## config.mk

```make
export PLATFORM = ihp-sg13g2
export DESIGN_NAME = fetch_unit
export DESIGN_NICKNAME = d
export VERILOG_FILES = /design/src/rtl/fetch_pkg.sv /design/src/rtl/fetch_unit_byte_assembler.sv /design/src/rtl/fetch_unit.sv
export SDC_FILE = /design/constraint.sdc
export NUM_CORES = 1
export LEC_CHECK = 0
export BUFFER_PORTS_ARGS = -buffer_cell sg13g2_buf_2
export CORE_ASPECT_RATIO = 2
export CORE_MARGIN = 30
export CORE_UTILIZATION = 40
export DETAILED_ROUTE_END_ITERATION = 12
export PLACE_DENSITY = 0.67
export SYNTH_ARGS = -nofsm -noshare
export SYNTH_HDL_FRONTEND = slang
export SYNTH_SLANG_ARGS = --single-unit
```

## constraint.sdc

```tcl
create_clock -name clk -period 8.5 [get_ports clk]
set_input_delay 1.275 -clock clk [delete_from_list [all_inputs] [get_ports clk]]
set_output_delay 1.275 -clock clk [all_outputs]
set_load 0.005 [all_outputs]
```

## src/rtl/fetch_pkg.sv

```systemverilog
// fetch_pkg: shared state encoding and constants for the instruction fetch stage
package fetch_pkg;
  typedef enum logic [1:0] {FETCH, WAIT, HOLD, HALT} state_t;
  localparam int INSN_BYTES = 4;
  localparam logic [31:0] FETCH_RESET_PC = 32'h0;
endpackage

```

## src/rtl/fetch_unit_byte_assembler.sv

```systemverilog
// byte_assembler: shifts instruction bytes in first-byte-most-significant and flags a complete word
module byte_assembler
  import fetch_pkg::*;
(
  input  logic                    clk,
  input  logic                    rst,
  input  logic                    clr,
  input  logic                    load,
  input  logic [7:0]              din,
  output logic [8*INSN_BYTES-1:0] word,
  output logic                    full
);
  logic [2:0] cnt;
  // clear wins over load so a byte landing in the same cycle as an abort is dropped
  always_ff @(posedge clk or posedge rst)
    if (rst) begin
      word <= '0;
      cnt  <= '0;
    end else if (clr) begin
      word <= '0;
      cnt  <= '0;
    end else if (load) begin
      word <= {word[8*INSN_BYTES-9:0], din};
      cnt  <= cnt + 3'd1;
    end
  assign full = cnt == 3'(INSN_BYTES);
endmodule

```

## src/rtl/fetch_unit.sv

```systemverilog
// fetch_unit: byte-serial big-endian instruction fetch with redirect and run/halt; FETCH_ALIGN_CHECK_EN adds a sticky misaligned-PC fault
module fetch_unit
  import fetch_pkg::*;
#(
  parameter int                ADDR_W   = 32,
  parameter logic [ADDR_W-1:0] RESET_PC = ADDR_W'(FETCH_RESET_PC)
) (
  input  logic              clk,
  input  logic              rst,
  input  logic              run,
  input  logic              redir_valid,
  input  logic [ADDR_W-1:0] redir_pc,
  output logic              mem_req,
  output logic [ADDR_W-1:0] mem_addr,
  input  logic [7:0]        mem_rdata,
  output logic [31:0]       ir,
  output logic [ADDR_W-1:0] ir_pc,
  output logic              ir_valid,
  input  logic              ir_ready,
  output logic              fault
);
  state_t            state, nxt;
  logic [ADDR_W-1:0] pc, nxt_pc;
  logic [1:0]        cnt;
  logic              pend, hs, full, set_fault, fault_q;

  assign hs = state == HOLD && ir_ready;

  byte_assembler u_asm (
    .clk  (clk),
    .rst  (rst),
    .clr  (redir_valid || hs),
    .load (pend),
    .din  (mem_rdata),
    .word (ir),
    .full (full)
  );

  // state, pc, byte counter, outstanding-read flag and presented pc
  always_ff @(posedge clk or posedge rst)
    if (rst) begin
      state   <= FETCH;
      pc      <= RESET_PC;
      cnt     <= '0;
      pend    <= 1'b0;
      ir_pc   <= RESET_PC;
      fault_q <= 1'b0;
    end else begin
      state   <= nxt;
      pc      <= nxt_pc;
      cnt     <= (state == FETCH && nxt == FETCH && !redir_valid) ? cnt + 2'd1 : 2'd0;
      pend    <= mem_req && !redir_valid;
      ir_pc   <= state == WAIT ? pc : ir_pc;
      fault_q <= fault_q || set_fault;
    end

  // next state and pc; a redirect overrides everything except a latched fault
  always_comb begin
    nxt       = state;
    nxt_pc    = pc;
    set_fault = 1'b0;
    unique case (state)
      FETCH: nxt = cnt == 2'(INSN_BYTES - 1) ? WAIT : FETCH;
      WAIT:  nxt = HOLD;
      HOLD:  if (ir_ready) begin
               nxt    = run ? FETCH : HALT;
               nxt_pc = pc + ADDR_W'(INSN_BYTES);
             end
      HALT:  nxt = run ? FETCH : HALT;
      default: nxt = FETCH;
    endcase
    if (redir_valid) begin
      nxt    = FETCH;
      nxt_pc = redir_pc;
    end
`ifdef FETCH_ALIGN_CHECK_EN
    if (fault_q) nxt = HALT;
    else if (nxt == FETCH && nxt_pc[1:0] != 2'b00) begin
      nxt       = HALT;
      set_fault = 1'b1;
    end
`endif
  end

  // requests and presentation follow the registered state and are forced idle during reset
  always_comb begin
    mem_req = state == FETCH && !rst;
`ifdef FETCH_ALIGN_CHECK_EN
    mem_req = mem_req && pc[1:0] == 2'b00;
`endif
    mem_addr = mem_req ? pc + ADDR_W'(cnt) : '0;
    ir_valid = state == HOLD && full;
  end

  assign fault = fault_q;
endmodule

```

# Word level (Yosys, flattened, before mapping)
# Index checks and enable logic that the tools add are counted.
[totals]
ff_bits = 104
out_inout_bits = 99
word_cells = 45
inputBits = 45
[op_classes]
reduce_logical = 15
mux = 14
add_sub_neg = 4
eq_ne = 5
[ops]
columns = ["cell", "n"]
rows = [
  ["two-way mux 32 bit", 6],
  ["adder 32 x 2 -> 32 bit", 1],
  ["adder 32 x 3 -> 32 bit, second input constant", 1],
  ["two-way mux 2 bit", 4],
  ["one-hot mux 2 bit (4 select lines)", 1],
  ["equality test 2 bit, second input constant", 3],
  ["logical AND 1 bit", 6],
  ["two-way mux 3 bit", 2],
  ["nonzero test 2 bit", 3],
  ["logical NOT 2 bit", 2],
  ["adder 3 x 1 -> 3 bit, second input constant", 1],
  ["equality test 3 bit, second input constant", 1],
  ["adder 2 x 1 -> 2 bit, second input constant", 1],
  ["equality test 2 x 1 -> 1 bit, second input constant", 1],
  ["logical NOT 1 bit", 2],
  ["AND reduction 2 bit", 1],
  ["logical OR 1 bit", 1],
  ["two-way mux 1 bit", 1],
]

# Depth between registers and ports, before layout
# Gate-level depths: netlist of run 1.
[logic_depth]
word_depth = 8
depth_mapped = 8

# Cells and area by module
# A second synthesis of run 1 with hierarchy kept.
[hier_totals]
hier_cells = 669
area_unflattened_um2 = 11000.5
[modules_own_cells]
columns = ["module", "instances", "area_per_inst_um2", "cells_per_inst"]
rows = [
  ["fetch_unit", 1, 8226.3, 516],
  ["byte_assembler", 1, 2774.2, 153],
]

# Least setup slack after synthesis of run 1
# Ideal clock, no wire load.
[synth_timing]
kind = "input to output"
start = "in rst"
end = "out mem_addr[27]"
path_slack_ns = 3.596
t_arrival_ns = 3.629
cell_stages = 6
path_buffers = 1
cell_sequence = "inv_1 nand2_2 inv_1 buf_1 and2_1 mux2_1"
[synth_between]
elab_chain_len = 3
[synth_rtl]
columns = ["element", "line_no", "text"]
rows = [
  ["from (decl)", "fetch_unit.sv:9", "input logic rst,"],
  ["logical NOT 1 bit", "fetch_unit.sv:87", "mem_req = state == FETCH && !rst;"],
  ["logical AND 1 bit", "fetch_unit.sv:87", ""],
  ["named net mem_req", "fetch_unit.sv:13", "output logic mem_req,"],
  ["two-way mux 32 bit", "fetch_unit.sv:91", "mem_addr = mem_req ? pc + ADDR_W'(cnt) : '0;"],
  ["to (decl)", "fetch_unit.sv:14", "output logic [ADDR_W-1:0] mem_addr,"],
]
# The timed path passes the listed nets, and every way through them passes these cells.

# Worst setup path after layout of run 1
[layout_timing]
start = "in rst"
end = "out mem_addr[21]"
[layout_between]
elab_chain_len = 3
[layout_rtl]
columns = ["element", "line_no"]
rows = [
  ["logical NOT 1 bit", "fetch_unit.sv:87"],
  ["logical AND 1 bit", "fetch_unit.sv:87"],
  ["two-way mux 32 bit", "fetch_unit.sv:91"],
]
# No other way between the ends.

==> results of run 1 <==
==> tightest hold or removal path, stage by stage (launching register included) <==
cell and delay (ps):
dfrbpq_1 180, nand2_1 40, o21ai_1 40
==> final timing paths <==
path | start | endpoint | slack, ps
worst max-delay path | rst | mem_addr[21] | 4880
worst min-delay path | ir_pc[28] | ir_pc[28] | 280
worst max register to register | pend | u_asm.word[0] | 6800
worst min register to register | ir_pc[28] | ir_pc[28] | 280
max in group asynchronous | rst | ir_pc[18] | 6010
min in group asynchronous | rst | u_asm.word[14] | 1270
==> power groups by stage <==
stage / clock [mW] / sequential, mW / combinational [mW]
3_3_place_gp: 0 / 0.830 / 0.212
2_1_floorplan: 0 / 0.815 / 0.114
3_5_place_dp: 0 / 0.830 / 0.215
6_report: 0.433 / 0.824 / 0.207
4_1_cts: 0.439 / 0.826 / 0.215
5_1_grt: 0.459 / 0.833 / 0.234
==> state kept, by name (all words and copies together), names as in the netlist <==
signal,flops
pend,1
pc,32
ir_pc,32
u_asm.cnt,3
u_asm.word,32
state,2
cnt,2
==> final cells by class <==
type | count | area (um^2)
clock buffers | 17 | 749
fillers | 1586 | 13400
repair buffers | 218 | 1840
flip-flops and latches | 104 | 5090
tie cells | 1 | 7.26
multi-input cells | 468 | 4780
inverters | 13 | 70.8
clock inverters | 8 | 43.5
==> cell usage after synthesis (15+ instances only) <==
master and count:
buf_1 47, and2_1 17, mux2_1 40, a21oi_1 47
dfrbpq_1 104, nor2b_1 47, buf_2 22, o21ai_1 52
nor3_1 25, or4_1 15, nand3_1 29, nand2_1 41
nor2_1 67, xnor2_1 21
==> through the flow <==
stage	total power, mW	util, %	std cells	setup WS, ps	area [um^2]
2_1_floorplan	0.928	-	660	3600	10600
3_3_place_gp	1.04	45.3	804	4970	11800
3_5_place_dp	1.05	45.3	804	4900	11800
4_1_cts	1.48	48.4	829	4900	12600
5_1_grt	1.53	48.4	829	4770	12600
6_report	1.46	48.4	829	4880	12600
==> routing by layer <==
layer / wire length [um] / vias up / global-route usage, %
Metal3: 11300 / 106 / 10.5
Metal4: 654 / 0 / 0
Metal5: 0 / - / 0
Metal1: - / 2675 / -
Metal2: 14000 / 2358 / 17.6
==> cells by family (layout without fill, tap and decap cells) <==
kind of cell / after synthesis / in the layout / share of synthesized area (%)
simple gates: 296 / 296 / 25.6
compound gates: 110 / 110 / 9.61
flops: 104 / 104 / 48.1
buf+inv: 87 / 256 / 6.72
mux: 40 / 40 / 6.85
xor+xnor: 22 / 22 / 3.02
other cells: 1 / 1 / 0.0685
==> impl_metrics.json, run 1 <==
{
  "vias_per_cell": 6.20,
  "power_frac_clock_pct": 29.6,
  "synth-seq-cells": 104,
  "cp-end-kind": "output port",
  "crit_family": "buffers and inverters",
  "yosysUniqueCellTypes": 31,
  "syn_inst": 660,
  "worst_pin_slew_ps": 505,
  "post_cts_resized": 0,
  "hold_ws_ps": 281,
  "cts_tree": "done",
  "p_per_area_mw_per_mm2": 116,
  "worstSetupStartpointType": "input port",
  "vias": 5139,
  "hp-class": "flop to flop",
  "drive_gt1_share_pct": 19.5,
  "switching_share_pct": 19.9,
  "cts_buffers": 17,
  "area_growth_pct": 18.8,
  "violations": "fanout limit",
  "avgSynthCellArea_um2": 16.0,
  "h-tree-depth": 4,
  "final_max_slew_viol_count": 0,
  "wl_per_cell_um": 31.3,
  "synth_top_cell_area_share_pct": 48.1,
  "synth_ff_type": "dfrbpq_1",
  "switching_power_mw": 0.290,
  "n_antenna_cell": 0,
  "insertion_delay_ps": 290,
  "rsz0062_at_grt": "no",
  "setup_viol": 0,
  "dr.pass1.iters": 4,
  "root_buffer": "buf_8",
  "tap-cell-count": 0,
  "grt_pass1_vias": 5149,
  "start_util_pct": 40.7,
  "drv_fanout": 1,
  "critical_path_required_ps": 7220,
  "layout_commonest_cell": "buf_2",
  "wirelength_mm": 26.0,
  "die_h_um": 290,
  "finalHoldViolCount": 0,
  "netlist_area_mm2": 0.0106,
  "grt_overflow_total": 0,
  "layout.nets": 868,
  "io_buffer_count": 142,
  "clock_skew_ps": 3.52,
  "crit_chain": "buf_2 -> inv_1 -> nand2_2 -> inv_1 -> buf_1 -> buf_1 -> and2_1 -> mux2_1 -> buf_2",
  "r2r_cells": 10,
  "path_clk_slew_ps": 30,
  "timing.fmax_mhz": 277,
  "cp_max_fo": 7,
  "drv_cap": 0,
  "core-area_mm2": 0.0260,
  "grt_max_degree": 17,
  "seqPwrFrac_pct": 56.3,
  "drtIter0Drc": 247,
  "crit_buf_inv": 6,
  "hold-path-cell-count": 2,
  "cp_data_arrival_time_ps": 2340,
  "postCtsSetupBuffers": 0,
  "boundaryPins": 144,
  "yosys_warnings": 1,
  "cts_sinks": 104,
  "die_area_mm2": 0.0508,
  "critPathKind": "input port to output port",
  "path_depth": 9,
  "track_usage_pct": 6.85,
  "min_period_over_period_pct": 42.5,
  "relSlewSlack_pct": 79.9,
  "hold_buffers": 0,
  "clock_path_buffers": 2,
  "p_int_mw": 1.17,
  "fin_crit_ps": 3620,
  "antenna_left": 0,
  "layout_common_cells": "buf_2 (142), dfrbpq_1 (104), buf_1 (76)",
  "rows": 60,
  "finalSetupTns_ps": 0,
  "drc": 0,
  "leakage_nw": 901,
  "ys_seq_area_share_pct": 48.1,
  "fp.dieW_um": 175,
  "grt_first_pass_wirelength_mm": 38.4,
  "peakVddDrop_v": 0.00317,
  "synth.largest_area_cell": "dfrbpq_1",
  "gp_congestion": 0.536,
  "critical-path-max-stage-delay_ps": 180,
  "antenna_found_initial": 0,
  "syn_nets": 705,
  "synth_area_leaders": "dfrbpq_1 (48%), mux2_1 (6.9%), nor2_1 (4.6%)",
  "status": "finished, violations left",
  "p_comb_share_pct": 14.1,
  "dp_hpwl_mm": 21.1,
  "critPathSlowestCell": "buf_1"
}
Note: power is estimated with default switching activity, not from simulation.
==> run 2: changes to the inputs <==
- clock period: 8.5 -> 3.4 ns (I/O delays scaled with it)
==> impl_metrics.json, run 2 (same netlist as run 1, synthesis figures left out) <==
{
  "status": "finished, violations left",
  "violations": "fanout limit",
  "postCtsSetupBuffers": 0,
  "start_util_pct": 40.7,
  "cp_data_arrival_time_ps": 2060,
  "die_h_um": 290,
  "layout.nets": 871,
  "cts_sinks": 104,
  "clock_path_buffers": 2,
  "setup_viol": 0,
  "utilization_pct": 48.4,
  "rsz0062_at_grt": "no",
  "vias": 5250,
  "path_clk_slew_ps": 30,
  "clock_skew_ps": 6.72,
  "dp.cells": 807,
  "post_cts_resized": 0,
  "insertion_delay_ps": 300,
  "layout.cells.non_filler": 832,
  "grt_max_degree": 17,
  "cp_max_fo": 8,
  "hold_buffers": 0,
  "layout_commonest_cell": "buf_2",
  "critical_path_required_ps": 2890,
  "final_max_slew_viol_count": 0,
  "vias_per_cell": 6.31,
  "drv_fanout": 1,
  "largestRegisters": "ir_pc: 32 flops, pc: 32 flops, u_asm.word: 32 flops",
  "track_usage_pct": 6.88,
  "grt_overflow_total": 0,
  "wl_per_cell_um": 31.5,
  "boundaryPins": 144,
  "cp-end-kind": "output port",
  "worstSetupStartpointType": "flop",
  "layout_common_cells": "buf_2 (142), dfrbpq_1 (104), buf_1 (79)",
  "filler_cell_count": 1572,
  "antenna_left": 0,
  "die_area_mm2": 0.0508,
  "drive_gt1_share_pct": 19.5,
  "p_per_area_mw_per_mm2": 290,
  "h-tree-depth": 4,
  "drtIter0Drc": 292,
  "gp_congestion": 0.543,
  "rows": 60,
  "area_growth_pct": 19.0,
  "timing.fmax_mhz": 389,
  "dr_wl_metal3_mm": 11.3,
  "tap-cell-count": 0,
  "wl_metal2_mm": 14.0,
  "finalSetupTns_ps": 0,
  "fin_crit_ps": 2570,
  "grt_pass1_vias": 5215,
  "root_buffer": "buf_8",
  "antenna_found_initial": 0,
  "dp_hpwl_mm": 21.3,
  "peakVddDrop_v": 0.00309,
  "worst_pin_slew_ps": 478,
  "io_buffer_count": 142,
  "wl_metal4_um": 880,
  "hold_ws_ps": 284,
  "finalHoldViolCount": 0,
  "drc": 0,
  "fp.dieW_um": 175,
  "n_antenna_cell": 0,
  "grt_first_pass_wirelength_mm": 38.7,
  "cts_tree": "done",
  "hp-class": "flop to flop",
  "cts_buffers": 17,
  "wirelength_mm": 26.2,
  "drv_cap": 0,
  "core-area_mm2": 0.0260,
  "critPathKind": "flop to output port",
  "relSlewSlack_pct": 80.9,
  "min_period_over_period_pct": 75.5,
  "leakage_nw": 901,
  "dr.pass1.iters": 4
}
==> run 2: worst paths after layout <==
check                      slack [ps]  cells after the start      from             end
setup / recovery                  830                      7     pc[5]    mem_addr[29]
hold / removal                    280                      2  ir_pc[4]        ir_pc[4]
setup reg to reg                 1730                      6     pc[5]          pc[30]
hold reg to reg                   280                      2  ir_pc[4]        ir_pc[4]
max in group asynchronous        1590                      8       rst   u_asm.word[8]
min in group asynchronous         680                      3       rst  u_asm.word[30]
==> run 2: where the power goes <==
part           switching, mW  total, mW  internal [mW]
Combinational          0.249      0.519          0.270
Sequential             0.109       2.06           1.95
Clock                  0.363       1.07          0.711
Total                  0.721       3.65           2.93
==> run 2: critical path, stage by stage, from the launching register on <==
cell	delay, ps
dfrbpq_1	250
nand4_1	320
buf_1	230
or4_1	330
buf_1	170
nor4_1	170
mux2_1	210
buf_2	80
==> run 2: layer usage <==
metal / vias up / global-route usage, % / part of all wire [%]
Metal5: - / 0 / 0.061
Metal4: 2 / 0 / 3.4
Metal3: 136 / 10.5 / 43
Metal2: 2438 / 17.7 / 53
Metal1: 2674 / - / -
==> run 2: final cells by class <==
cell class                 instances  area, um^2  area share (%)
clock inverter                     8        43.5           0.345
multi-input combinational        468        4780            37.9
clock buffer                      17         749            5.95
timing repair buffer             221        1860            14.8
inverter                          13        70.8           0.561
sequential                       104        5090            40.4
tie                                1        7.26          0.0576
==> run 2: stage by stage <==
stage / instance area [um^2] / power [mW] / setup slack [ps]
6_report: 12600 / 3.65 / 832
5_1_grt: 12600 / 3.81 / 645
4_1_cts: 12600 / 3.70 / 832
3_5_place_dp: 11800 / 2.61 / 1180
3_3_place_gp: 11800 / 2.61 / 1190
2_1_floorplan: 10600 / 2.32 / 25.8
==> run 3: changes to the inputs <==
- ABC_AREA: not set -> 1
- PLACE_DENSITY: 0.67 -> 0.7
- clock period: 3.4 -> 2.2 ns (I/O delays scaled with it)
==> impl_metrics.json, run 3 <==
{
  "status": "finished, violations left",
  "violations": "fanout limit",
  "r2r_cells": 9,
  "multi_input_area_mm2": 0.00417,
  "p_per_area_mw_per_mm2": 461,
  "syn_inst": 715,
  "rsz0062_at_grt": "no",
  "rr_endpoint": "pc[13]",
  "cts_sinks": 104,
  "track_usage_pct": 7.45,
  "syn_nets": 760,
  "worst_pin_slew_ps": 334,
  "critPathKind": "flop to output port",
  "clock_path_buffers": 2,
  "fin_crit_ps": 2000,
  "synth-seq-cells": 104,
  "drv_fanout": 1,
  "insertion_delay_ps": 300,
  "dp_slack_ps": 378,
  "area_growth_pct": 22.8,
  "final_max_slew_viol_count": 0,
  "start_util_pct": 40.5,
  "worstSetupStartpointType": "flop",
  "largestRegisters": "ir_pc: 32 flops, pc: 32 flops, u_asm.word: 32 flops",
  "synth.largest_area_cell": "dfrbpq_1",
  "core-area_mm2": 0.0250,
  "netlist_area_mm2": 0.0102,
  "path_clk_slew_ps": 30,
  "synth_ff_type": "dfrbpq_1",
  "synthTopCellsByCount": "nand2_1 (112), dfrbpq_1 (104), inv_1 (98), o21ai_1 (90)",
  "reg2reg_slack_ps": 640,
  "relSlewSlack_pct": 86.7,
  "wirelength_mm": 27.0,
  "hp-class": "input port to flop",
  "drive_gt1_share_pct": 21.9,
  "yosysUniqueCellTypes": 30,
  "filler_cell_count": 1530,
  "vias": 5599,
  "utilization_pct": 49.8,
  "critPathSlowestCell": "nand4_1",
  "leakage_nw": 840,
  "rows": 59,
  "min_to": "pc[0]",
  "grt_first_pass_wirelength_mm": 39.3,
  "layout.nets": 953,
  "antenna_left": 0,
  "hold-path-cell-count": 3,
  "dp_hpwl_mm": 22.4,
  "die_area_mm2": 0.0493,
  "min_from": "redir_pc[0]",
  "die_h_um": 285,
  "min_period_over_period_pct": 90.9,
  "wl_metal2_mm": 14.5,
  "grt_max_degree": 17,
  "cts_buffers": 17,
  "drtIter0Drc": 408,
  "tap-cell-count": 0,
  "io_buffer_count": 142,
  "finalSetupTns_ps": 0,
  "p_total_mw": 5.75,
  "yosys_warnings": 1,
  "layout_commonest_cell": "buf_2",
  "cp_max_fo": 4,
  "vias_per_cell": 6.13,
  "avgSynthCellArea_um2": 14.2,
  "finalHoldViolCount": 0,
  "clock_skew_ps": 9.45,
  "cts_tree": "done",
  "peakVddDrop_v": 0.0100,
  "wl_metal4_mm": 1.24,
  "grt_pass1_vias": 5323,
  "critical_path_required_ps": 1870,
  "critical-path-max-stage-delay_ps": 320,
  "setup_viol": 0,
  "cp-end-kind": "output port",
  "reg2reg_from": "state[0]",
  "dr_wl_metal3_mm": 11.2,
  "synth_area_leaders": "dfrbpq_1 (50%), o21ai_1 (8.0%), nand2_1 (8.0%)",
  "gp_congestion": 0.546,
  "setup_slack_ps": 200,
  "grt_overflow_total": 0,
  "root_buffer": "buf_8",
  "cp_data_arrival_time_ps": 1670,
  "ys_seq_area_share_pct": 50.2,
  "wl_per_cell_um": 29.5,
  "fp.dieW_um": 173,
  "drv_cap": 0,
  "layout_common_cells": "buf_2 (149), nand2_1 (112), inv_1 (105)",
  "antenna_found_initial": 0,
  "seq_area_mm2": 0.00509,
  "crit_chain": "nand2_1 -> nor2_2 -> nand4_1 -> nor2b_2 -> a21oi_1 -> nor3_1 -> buf_2",
  "boundaryPins": 144,
  "post-synth-top-count-cell": "nand2_1",
  "timing.fmax_mhz": 500,
  "drc": 0,
  "n_antenna_cell": 0,
  "h-tree-depth": 4,
  "dr.pass1.iters": 4,
  "synth_top_cell_area_share_pct": 50.2
}
## run 3: stage by stage
step,hold slack [ps],std cells,area (um^2)
global placement,269,888,11700
global route,162,914,12500
finish,202,914,12500
floorplan,257,715,10200
detailed placement,277,888,11700
CTS,174,913,12400
## run 3: how the worst max path moves through the flow
stage	to	cells past startpoint	startpoint	slack, ps
CTS	mem_addr[31]	9	pc[2]	10
finish	mem_addr[31]	7	pc[16]	200
floorplan	cnt[0]	1	rst	750
detailed placement	mem_addr[31]	9	pc[2]	380
global placement	mem_addr[31]	9	pc[2]	430
global route	mem_addr[26]	10	cnt[1]	40
## run 3: timing repair
item                                    CTS  global route
gates resized for setup                   0             1
endpoints found under the setup margin    0             9
setup buffers                             0             1
hold buffers                              0             0
## run 3: cell type report
class | count | share of cell area, %
Clock inverter | 8 | 0.349
Clock buffer | 17 | 6.01
Sequential cell | 104 | 40.9
Timing Repair Buffer | 214 | 14.7
Multi-Input combinational cell | 468 | 33.4
Tie cell | 1 | 0.0582
Inverter | 102 | 4.53
## run 3: kinds of logic (layout without fill, tap and decap cells)
| family | after synthesis | after routing | share of synthesized area [%] |
|---|---|---|---|
| muxes | 5 | 5 | 0.894 |
| xor gates and xnor gates | 5 | 5 | 0.715 |
| buffers and inverters | 142 | 341 | 8.69 |
| and+or+nand+nor | 310 | 310 | 25.7 |
| AOI/OAI and AO/OA | 148 | 148 | 13.7 |
| DFF | 104 | 104 | 50.2 |
| other | 1 | 1 | 0.0715 |
## run 3: worst max-delay path, delay by kind of cell (launching register included)
family | cells | cell delay [ps]
buffers and inverters | 1 | 130
AND/OR/NAND/NOR | 5 | 910
flip-flops | 1 | 230
AO/OA/AOI/OAI | 1 | 100
## run 3: power by group
group | total (mW) | switching (mW) | internal, mW
sequential | 3.20 | 0.153 | 3.05
clock | 1.66 | 0.558 | 1.10
combinational | 0.893 | 0.502 | 0.391
total | 5.75 | 1.21 | 4.54
## run 3: routing by layer
metal   up-vias  track usage [%]  share of wire, %
Metal2     2602             19.9                54
Metal4        0           0.0998               4.6
Metal3      194             10.7                42
Metal5        -                0                 0
Metal1     2803                -                 -
